File: config.mk
export PLATFORM = ihp-sg13g2
export DESIGN_NAME = mem_port_sched
export DESIGN_NICKNAME = d
export VERILOG_FILES = /design/src/rtl/mem_port_sched.sv
export SDC_FILE = /design/constraint.sdc
export NUM_CORES = 1
export LEC_CHECK = 0
export BUFFER_PORTS_ARGS = -buffer_cell sg13g2_buf_2
export CAP_MARGIN = 25
export CORE_MARGIN = 20
export CORE_UTILIZATION = 30
export DETAILED_ROUTE_END_ITERATION = 10
export PLACE_DENSITY = 0.5
export REMOVE_ABC_BUFFERS = 1
export SLEW_MARGIN = 40
export SYNTH_ARGS = -nofsm -noshare
export SYNTH_HDL_FRONTEND = slang
export SYNTH_SLANG_ARGS = --single-unit
export TNS_END_PERCENT = 1
File: constraint.sdc
create_clock -name clk -period 3.2 [get_ports clk]
set_clock_uncertainty 0.2 [all_clocks]
set_input_delay 0.48 -clock clk [delete_from_list [all_inputs] [get_ports clk]]
set_output_delay 0.48 -clock clk [all_outputs]
set_load 0.01 [all_outputs]
File: src/rtl/mem_port_sched.sv
// Two-requester round-robin scheduler for a single-port word-line memory array.
// Each transaction runs grant -> decode -> one-cycle word-line access -> response.
module mem_port_sched #(
    parameter int DATA_W = 24,
    parameter int ADDR_W = 3
) (
    input  logic                     clk,
    input  logic                     reset,
    input  logic [1:0]               req,
    input  logic [1:0]               we,
    input  logic [2*ADDR_W-1:0]      addr,
    input  logic [2*DATA_W-1:0]      wdata,
    output logic [1:0]               gnt,
    output logic [1:0]               ack,
    output logic [DATA_W-1:0]        rdata,
    output logic                     busy,
    output logic [(1<<ADDR_W)-1:0]   mem_wl,
    output logic                     mem_we,
    output logic [DATA_W-1:0]        mem_wdata,
    input  logic [DATA_W-1:0]        mem_rdata
);
    localparam int DEPTH = 1 << ADDR_W;

    typedef enum logic [1:0] {
        S_IDLE   = 2'd0,
        S_DECODE = 2'd1,
        S_ACCESS = 2'd2,
        S_RESP   = 2'd3
    } state_t;

    state_t                r_state;
    logic                  r_last;
    logic                  r_we_l;
    logic [ADDR_W-1:0]     r_addr_l;
    logic [DATA_W-1:0]     r_wdata_l;
    logic [1:0]            r_gnt;
    logic [1:0]            r_ack;
    logic [DATA_W-1:0]     r_rdata;
    logic                  r_busy;
    logic [DEPTH-1:0]      r_wl;
    logic                  r_mem_we;
    logic [DATA_W-1:0]     r_mem_wdata;

    logic                  w_winner;
    logic                  w_we_sel;
    logic [ADDR_W-1:0]     w_addr_sel;
    logic [DATA_W-1:0]     w_wdata_sel;

    function automatic logic [1:0] onehot2(input logic sel);
        return sel ? 2'b10 : 2'b01;
    endfunction

    function automatic logic [DEPTH-1:0] decode_wl(input logic [ADDR_W-1:0] a);
        logic [DEPTH-1:0] v;
        v    = '0;
        v[a] = 1'b1;
        return v;
    endfunction

    // With both requesting, the one that did not win last time goes next.
    always_comb begin
        w_winner    = (req == 2'b11) ? ~r_last : req[1];
        w_we_sel    = w_winner ? we[1] : we[0];
        w_addr_sel  = w_winner ? addr[2*ADDR_W-1:ADDR_W] : addr[ADDR_W-1:0];
        w_wdata_sel = w_winner ? wdata[2*DATA_W-1:DATA_W] : wdata[DATA_W-1:0];
    end

    always_ff @(posedge clk or posedge reset) begin
        if (reset) begin
            r_state     <= S_IDLE;
            r_last      <= 1'b1;
            r_we_l      <= 1'b0;
            r_addr_l    <= '0;
            r_wdata_l   <= '0;
            r_gnt       <= 2'b00;
            r_ack       <= 2'b00;
            r_rdata     <= '0;
            r_busy      <= 1'b0;
            r_wl        <= '0;
            r_mem_we    <= 1'b0;
            r_mem_wdata <= '0;
        end else begin
            case (r_state)
                S_IDLE: begin
                    if (|req) begin
                        r_last    <= w_winner;
                        r_we_l    <= w_we_sel;
                        r_addr_l  <= w_addr_sel;
                        r_wdata_l <= w_wdata_sel;
                        r_gnt     <= onehot2(w_winner);
                        r_busy    <= 1'b1;
                        r_state   <= S_DECODE;
                    end
                end
                S_DECODE: begin
                    r_gnt       <= 2'b00;
                    r_wl        <= decode_wl(r_addr_l);
                    r_mem_we    <= r_we_l;
                    r_mem_wdata <= r_wdata_l;
                    r_state     <= S_ACCESS;
                end
                // Word line is live for exactly this cycle; read data is captured as it closes.
                S_ACCESS: begin
                    r_rdata     <= r_we_l ? '0 : mem_rdata;
                    r_wl        <= '0;
                    r_mem_we    <= 1'b0;
                    r_mem_wdata <= '0;
                    r_ack       <= onehot2(r_last);
                    r_state     <= S_RESP;
                end
                S_RESP: begin
                    r_ack   <= 2'b00;
                    r_rdata <= '0;
                    r_busy  <= 1'b0;
                    r_state <= S_IDLE;
                end
                default: begin
                    r_state <= S_IDLE;
                end
            endcase
        end
    end

    assign gnt       = r_gnt;
    assign ack       = r_ack;
    assign rdata     = r_rdata;
    assign busy      = r_busy;
    assign mem_wl    = r_wl;
    assign mem_we    = r_mem_we;
    assign mem_wdata = r_mem_wdata;

endmodule
==> results.toml, run 1 <==
[floorplan]
ios = 146
dieWidth_um = 198
die_y_um = 198
core-area_sq_mm = 0.0245
rows = 41
taps = 0
die-area_sq_mm = 0.0393
initial_core_util_pct = 30.7

[worst_setup_path]
critPathSlowestCell = "buf_1"
critPathLaunchType = "input pin"
critPathCaptureType = "register"
worstPathMaxFanout = 8
path_common_cell = "buf_1"
required_ns = 3.17
crit_path_max_incr_delay_ns = 0.21
path_buf_inv = 5
cp.arrival_ns = 1.66
crit_type = "in -> reg"
crit_family = "buffers and inverters"
crit_chain = "buf_2 > buf_1 > nand2b_1 > buf_1 > buf_1 > buf_1 > nand4_1 > nand3_1"

[timing]
slew_headroom_pct = 86.3
tightest_slew_ns = 0.344
timing.final.crit_share_pct = 52.6
setup-tns-final_ns = 0
drv_slew = 0
setup_viol = 0
finalCriticalPeriod_ns = 1.68
setup_slack_ns = 1.52
fanout_violations = 1
rsz0062_at_grt = "no"
hold_viol = 0
fmax_mhz = 594

[placement]
port_buffers = 145
hpwl_mm = 14.9
gp_congestion = 0.581
place_worst_setup_slack_ns = 1.23

[cells_and_area]
syn_to_final_growth_pct = 28.5
nFillCells = 1566
final_nets = 672
drive_above_1_share_pct = 28.0
antenna_cells = 0
final_util_pct = 39.4

[grt]
grt_max_degree = 17
grt_pass1_wl_mm = 27.3
antenna_found_initial = 0
grt_pass1_vias = 3866
grt_overflow = 0
grt_use_total_pct = 6.25

[clocking]
clk_pin_slew_worst_paths_ns = 0.03
cts_root_buf = "buf_8"
clock_sinks = 93
cts_resized = 0
cts-hold-fix-buffers = 0
cts_tree = "done"
postCtsSetupRepairBufs = 0
h-tree-depth = 4
clk-insertion-delay-late_ns = 0.29
numCtsBuffers = 17
clk_path_buf_depth = 2

[drt]
wl_metal3_mm = 9.26
drc = 0
wl_per_cell_um = 30.8
viasPerCell = 6.02
dr_wl_metal4_um = 190
finalWirelength_mm = 18.1
initialDrtViolationCount = 170
detail-route-antenna-nets = 0
num_vias = 3546
dr.pass1.iters = 5
maxUsedRoutingLayer = "Metal5"
wl_metal2_mm = 8.67

[synthesis]
synth_common_cells = "dfrbpq_1 (93), nand4_1 (57), o21ai_1 (42), nand3_1 (33), inv_1 (28)"
synth-seq-cells = 93
syn_inst = 403
synth_most_common_cell = "dfrbpq_1"
yosysSeqAreaShare_pct = 60.7
postSynthAreaPerCell_sq_um = 18.6
yosys.area.top_type = "dfrbpq_1"
yosysWarnings = 1
syn_area_sq_mm = 0.00750
synthFlopType = "dfrbpq_1"
synth_area_leaders = "dfrbpq_1 (61%), nand4_1 (8.3%), o21ai_1 (5.1%)"
synth.distinct_cells = 19
netlist.area_leader.share_pct = 60.7

[power_and_ir_drop]
comb_power_share_pct = 25.6
sw_frac_of_total_pct = 25.4
clkPwrFrac_pct = 23.1
power.switching_w = 0.00120
power_frac_seq_pct = 51.3
ir_drop_mv = 4.12
power.leakage_nw = 979
power_density_mw_per_mm2 = 491
power.internal_w = 0.00353

[run_status]
status = "finished with violations"
violations = "fanout limit"

[flow_run]
cap_violations = 0

[hold_path]
hp-class = "reg -> reg"
==> final timing paths <==
| kind | startpoint | endpoint | slack [ns] | cells after the start |
|---|---|---|---|---|
| min in group asynchronous | reset | rdata[19]$_DFFE_PP0P_ | 0.39 | 2 |
| worst min-delay path | mem_wl[3]$_DFFE_PP0P_ | mem_wl[3]$_DFFE_PP0P_ | 0.08 | 2 |
| worst min register to register | mem_wl[3]$_DFFE_PP0P_ | mem_wl[3]$_DFFE_PP0P_ | 0.08 | 2 |
| worst max register to register | r_state[0]$_DFFE_PP0P_ | mem_wl[6]$_DFFE_PP0P_ | 1.57 | 5 |
| worst max-delay path | req[0] | r_wdata_l[5]$_DFFE_PP0P_ | 1.52 | 8 |
| max in group asynchronous | reset | r_wdata_l[18]$_DFFE_PP0P_ | 1.72 | 5 |
==> power groups by stage <==
stage,logic (W),clock network [W],registers [W]
6_report,0.00121,0.00109,0.00243
5_1_grt,0.00137,0.00117,0.00247
4_1_cts,0.00124,0.00112,0.00243
3_5_place_dp,0.00123,0,0.00245
3_3_place_gp,0.00122,0,0.00244
2_1_floorplan,0.000585,0,0.00249
==> state kept, by name, indices dropped and copies added (netlist names) <==
| name | count |
|---|---|
| busy | 1 |
| r_we_l | 1 |
| ack | 2 |
| gnt | 2 |
| mem_we | 1 |
| r_wdata_l | 24 |
| mem_wl | 8 |
| r_state | 2 |
| r_addr_l | 3 |
| mem_wdata | 24 |
| rdata | 24 |
| r_last | 1 |
==> layer usage <==
metal	up-vias	track usage, %
Metal1	1882	-
Metal2	1614	14.1
Metal3	47	11.2
Metal4	3	0
Metal5	-	0
==> final cells by class <==
class | count | area [sq um] | area share (%)
Sequential cell | 93 | 4560 | 47.3
Multi-Input combinational cell | 242 | 2410 | 25.0
Timing Repair Buffer | 206 | 1760 | 18.3
Clock buffer | 17 | 749 | 7.77
Inverter | 28 | 152 | 1.58
Clock inverter | 3 | 16.3 | 0.169
==> stage by stage <==
step	std cells	hold slack, ns	total power (W)	instance area, sq um
6_report	589	0.0847	0.00473	9640
3_5_place_dp	569	0.0805	0.00368	8870
2_1_floorplan	363	0.0873	0.00307	7110
5_1_grt	589	0.111	0.00500	9640
3_3_place_gp	569	0.0764	0.00366	8870
4_1_cts	589	0.0872	0.00480	9640
==> worst register-to-register path: cells and delay by family, from the launching register on <==
family          cells  stage delay, ns
simple gates        2            0.52
buf+inv             2            0.42
compound gates      1            0.12
flops               1            0.25
==> layout by cell type (no fill, tap or decap) <==
cell type	count
nand4_1	57
dfrbpq_1	93
a21o_1	24
o21ai_1	42
inv_1	31
nand2b_1	8
or2_1	2
buf_2	146
a21oi_1	4
nor2b_1	27
nor2_2	2
buf_16	16
a22oi_1	24
xnor2_1	1
nor2_1	3
nand2_1	15
buf_8	1
buf_1	60
nand3_1	33
==> cell families (layout without fill, tap and decap cells) <==
kind of cell | count (synthesis) | count (layout) | share of synthesized area [%]
AO/OA/AOI/OAI | 94 | 94 | 13.1
XOR/XNOR | 1 | 1 | 0.193
flip-flops | 93 | 93 | 60.7
buffers and inverters | 68 | 254 | 7.23
AND/OR/NAND/NOR | 147 | 147 | 18.8
Note: power is estimated with default switching activity, not from simulation.
==> inputs of run 2 (changes only) <==
PLACE_DENSITY = 0.52   (was 0.5)
clock period = 1.4 ns   (was 3.2 ns; I/O delays follow)
==> run 2 against run 1 <==
Effect of this change: the run still ends with fanout limit unresolved; largest power group unchanged; critical endpoint is now r_addr_l[0]$_DFFE_PP0P_; worst setup slack worse by 1.4 ns; sequential cell count unchanged; die area unchanged; cell count up 18%.
==> results.toml, run 2 (same netlist as run 1, synthesis figures left out) <==
[power_and_ir_drop]
clkPwrFrac_pct = 22.3
ir_drop_mv = 9.01
power_w = 0.0112
sw_frac_of_total_pct = 25.6
power.switching_w = 0.00287
power.leakage_nw = 918
comb_power_share_pct = 28.3
power_frac_seq_pct = 49.4
power.internal_w = 0.00836
power_density_mw_per_mm2 = 989

[grt]
grt_max_degree = 17
grt_use_total_pct = 6.82
grt_pass1_wl_mm = 30.3
grt_overflow = 0
grt_pass1_vias = 4365
antenna_found_initial = 0

[clocking]
cts_root_buf = "buf_8"
cts_tree = "done"
clk_path_buf_depth = 2
clk_pin_slew_worst_paths_ns = 0.03
h-tree-depth = 4
numCtsBuffers = 17
postCtsSetupRepairBufs = 0
clk-insertion-delay-late_ns = 0.29
clock_sinks = 93

[drt]
drc = 0
finalWirelength_mm = 19.9
initialDrtViolationCount = 168
wl_per_cell_um = 28.7
num_vias = 4032
detail-route-antenna-nets = 0
viasPerCell = 5.81
dr.pass1.iters = 4

[worst_setup_path]
critPathLaunchType = "input pin"
crit_path_max_incr_delay_ns = 0.36
cp.arrival_ns = 1.28
reg2regPathDepth = 5
required_ns = 1.37
crit_cells = 7
path_buf_inv = 4
critPathCaptureType = "register"
critPathSlowestCell = "dlygate4sd3_1"
worstPathMaxFanout = 8
crit_chain = "dlygate4sd3_1 > buf_2 > nand2_1 > buf_2 > buf_2 > nand4_1 > nand3_1"
crit_type = "in -> reg"
path_common_cell = "buf_2"
crit_family = "buffers and inverters"

[cells_and_area]
drive_above_1_share_pct = 26.7
syn_to_final_growth_pct = 51.4
final_util_pct = 46.4
antenna_cells = 0
mostFrequentLayoutCells = "buf_2 (150), dfrbpq_1 (93), dlygate4sd3_1 (82), buf_1 (63), nand4_1 (57)"
final_cells = 694
final_nets = 777
nFillCells = 1408
mostFrequentLayoutCell = "buf_2"

[floorplan]
taps = 0
die_y_um = 198
initial_core_util_pct = 30.7
die-area_sq_mm = 0.0393
dieWidth_um = 198
ios = 146
rows = 41
core-area_sq_mm = 0.0245

[placement]
gp_congestion = 0.568
port_buffers = 145
hpwl_mm = 15.3
place_inst = 592

[run_status]
violations = "fanout limit"
status = "finished with violations"

[hold_path]
hold_depth = 4
hp-class = "in -> reg"

[timing]
timing.final.crit_share_pct = 93.4
fmax_mhz = 765
setup_viol = 0
setup-tns-final_ns = 0
hold_viol = 0
fanout_violations = 1
finalCriticalPeriod_ns = 1.31
tightest_slew_ns = 0.307
rsz0062_at_grt = "no"
drv_slew = 0
slew_headroom_pct = 87.8

[flow_run]
cap_violations = 0
==> run 2: per-stage QoR <==
step           setup slack [ns]  hold WS [ns]  area [sq um]
5_1_grt                  0.0369        0.0797         11400
6_report                 0.0922        0.0755         11400
2_1_floorplan            -0.823        0.0873          7110
3_5_place_dp             0.0512        0.0795          9250
4_1_cts                  0.0634        0.0560         11400
3_3_place_gp             0.0734        0.0756          9240
==> run 2: path summary, 6_finish.rpt <==
check,from,to,slack (ns)
setup / recovery,req[1],r_addr_l[0]$_DFFE_PP0P_,0.09
hold / removal,req[0],r_wdata_l[7]$_DFFE_PP0P_,0.08
setup reg to reg,r_state[1]$_DFFE_PP0P_,r_wdata_l[13]$_DFFE_PP0P_,0.14
hold reg to reg,mem_wl[2]$_DFFE_PP0P_,mem_wl[2]$_DFFE_PP0P_,0.08
max in group asynchronous,reset,mem_wdata[20]$_DFFE_PP0P_,0.43
min in group asynchronous,reset,r_wdata_l[23]$_DFFE_PP0P_,0.09
==> run 2: per-layer routing <==
metal   vias to the layer above  part of all wire (%)  wire length (um)  track usage (%)
Metal1                     2103                     -                 -                -
Metal3                       69                    49              9700             11.6
Metal4                        0                   1.6               312            0.160
Metal5                        -                     0                 0                0
Metal2                     1860                    50              9930             16.0
==> run 2: final cells by class <==
cell class / instances / area, sq um / area share, %
Clock buffer: 17 / 749 / 6.60
Clock inverter: 3 / 16.3 / 0.144
Inverter: 28 / 152 / 1.34
Multi-Input combinational cell: 242 / 2410 / 21.2
Sequential cell: 93 / 4560 / 40.1
Timing Repair Buffer: 311 / 3480 / 30.6
==> run 2: timing repair <==
item,in CTS,in global routing
gates resized for setup,0,1
endpoints found under the hold margin,54,0
endpoints found under the setup margin,0,5
hold buffers,82,0
==> run 2: worst min-delay path: cells and delay by family <==
family | cells | cell delay [ns]
buffers and inverters | 2 | 0.21
AND/OR/NAND/NOR | 2 | 0.10
==> run 2: power groups by stage <==
stage | Sequential [W] | Combinational [W] | Clock, W
after detailed placement | 0.00559 | 0.00307 | 0
after floorplan | 0.00569 | 0.00134 | 0
final | 0.00555 | 0.00319 | 0.00250
after global routing | 0.00564 | 0.00352 | 0.00265
after CTS | 0.00556 | 0.00321 | 0.00256
after global placement | 0.00558 | 0.00300 | 0
==> inputs of run 3 (changes only) <==
CORE_ASPECT_RATIO = 0.5   (was unset)
==> run 3 against run 2 <==
Effect of this change: the run still ends with fanout limit unresolved; first-iteration DRC count rose by 11%; worst hold slack got worse by 0.0020 ns; total power fell by 0.30%; global-route usage fell by 0.15 points; non-clock buffer count fell by 6; count of clock-buffer cells in the layout did not move; worst setup slack got worse by 0.043 ns; clock power barely moved; cell area fell by 1.2%; cell count fell by 0.86%; wire length rose by 0.51%; sequential power barely moved; critical path type unchanged; largest cell class unchanged; largest power group unchanged.
==> results.toml, run 3 (same netlist as run 1, synthesis figures left out) <==
[run_status]
status = "finished with violations"
violations = "fanout limit"

[cells_and_area]
antenna_cells = 0
syn_to_final_growth_pct = 49.5
drive_above_1_share_pct = 27.6
fin_area_sq_mm = 0.0112
final_util_pct = 47.5
mostFrequentLayoutCells = "buf_2 (162), dfrbpq_1 (93), dlygate4sd3_1 (81), nand4_1 (57), buf_1 (54)"
final_nets = 771
mostFrequentLayoutCell = "buf_2"
final_cells = 688

[floorplan]
die_y_um = 152
ios = 146
die-area_sq_mm = 0.0400
taps = 0
dieWidth_um = 264
initial_core_util_pct = 31.8
rows = 28
core-area_sq_mm = 0.0236

[drt]
wl_per_cell_um = 29.1
dr.pass1.iters = 4
finalWirelength_mm = 20.0
dr_wl_metal4_um = 703
detail-route-antenna-nets = 0
viasPerCell = 5.73
wl_metal2_mm = 12.1
initialDrtViolationCount = 186
num_vias = 3939
drc = 0
wl_metal3_mm = 7.28

[clocking]
cts_root_buf = "buf_8"
numCtsBuffers = 17
clk-insertion-delay-late_ns = 0.29
clk_path_buf_depth = 2
clk_pin_slew_worst_paths_ns = 0.03
clock_sinks = 93
cts_tree = "done"
h-tree-depth = 4

[worst_setup_path]
critPathSlowestCell = "dlygate4sd3_1"
worstPathMaxFanout = 8
path_buf_inv = 3
cp.arrival_ns = 1.31
crit_chain = "dlygate4sd3_1 > buf_2 > nand2_1 > buf_1 > nand4_1 > nand3_1"
crit_path_max_incr_delay_ns = 0.34
crit_family = "buffers and inverters"
crit_type = "in -> reg"
required_ns = 1.36
critPathCaptureType = "register"
critPathLaunchType = "input pin"

[grt]
grt_pass1_vias = 4266
grt_max_degree = 17
grt_overflow = 0
antenna_found_initial = 0
grt_pass1_wl_mm = 30.7
grt_use_total_pct = 6.67

[hold_path]
hp-class = "in -> async"

[power_and_ir_drop]
power.internal_w = 0.00835
power_w = 0.0112
comb_power_share_pct = 28.1
power.switching_w = 0.00285
power.leakage_nw = 866
sw_frac_of_total_pct = 25.5
clkPwrFrac_pct = 22.4
power_density_mw_per_mm2 = 999
ir_drop_mv = 11.6
power_frac_seq_pct = 49.5

[timing]
finalCriticalPeriod_ns = 1.35
slew_headroom_pct = 87.3
rsz0062_at_grt = "no"
tightest_slew_ns = 0.317
setup_viol = 0
hold_viol = 0
fanout_violations = 1
holdWs_ns = 0.0735
drv_slew = 0
timing.final.crit_share_pct = 96.5
fmax_mhz = 741

[placement]
hpwl_mm = 15.1
place_inst = 587
place_area_sq_mm = 0.00913
gp_congestion = 0.477
port_buffers = 145

[flow_run]
cap_violations = 0
run 3: cell count changes in the layout (fill, tap and decap cells not counted):
cell,delta
buf_1,-9
buf_2,+12
buf_4,-2
buf_8,-6
dlygate4sd3_1,-1
nor2_1,-1
nor2_2,+1
run 3: path summary, 6_finish.rpt:
kind                                        start                         to  slack [ns]  cells past startpoint
setup / recovery                           req[1]  r_wdata_l[21]$_DFFE_PP0P_        0.05                      6
hold reg to reg             mem_wl[5]$_DFFE_PP0P_      mem_wl[5]$_DFFE_PP0P_        0.08                      2
min in group clk            mem_wl[5]$_DFFE_PP0P_      mem_wl[5]$_DFFE_PP0P_        0.08                      2
setup reg to reg           r_state[0]$_DFFE_PP0P_      mem_wl[0]$_DFFE_PP0P_        0.14                      3
hold / removal                              reset         mem_we$_DFFE_PP0P_        0.07                      2
max in group asynchronous                   reset      rdata[22]$_DFFE_PP0P_        0.32                      5
run 3: routing by layer:
metal	vias up	part of all wire [%]	global-route usage, %
Metal1	2083	-	-
Metal2	1765	60	18.4
Metal3	91	36	8.85
Metal4	0	3.5	0.495
Metal5	-	0	0
run 3: power groups by stage:
stage	combinational, W	clock, W	sequential (W)
floorplan	0.00134	0	0.00569
global placement	0.00302	0	0.00558
detailed placement	0.00304	0	0.00559
CTS	0.00319	0.00256	0.00556
global route	0.00351	0.00265	0.00564
finish	0.00314	0.00251	0.00555
run 3: final cells by class:
type                       count  area [sq um]
fill                        1366         12400
sequential                    93          4560
timing repair buffer         305          3340
multi-input combinational    242          2410
clock buffer                  17           749
inverter                      28           152
clock inverter                 3          16.3
run 3: what timing repair did:
action	4_1_cts	5_1_grt
resized for setup	0	2
endpoints found under the setup margin	0	21
setup buffers	0	0
endpoints found under the hold margin	52	0
hold buffers	81	0
run 3: per-stage QoR:
step           setup TNS, ns  setup slack (ns)
6_report                   0            0.0496
5_1_grt                    0           0.00515
4_1_cts                    0            0.0335
3_5_place_dp          -0.104           -0.0137
3_3_place_gp               0             0.102
2_1_floorplan        -101.46            -0.823
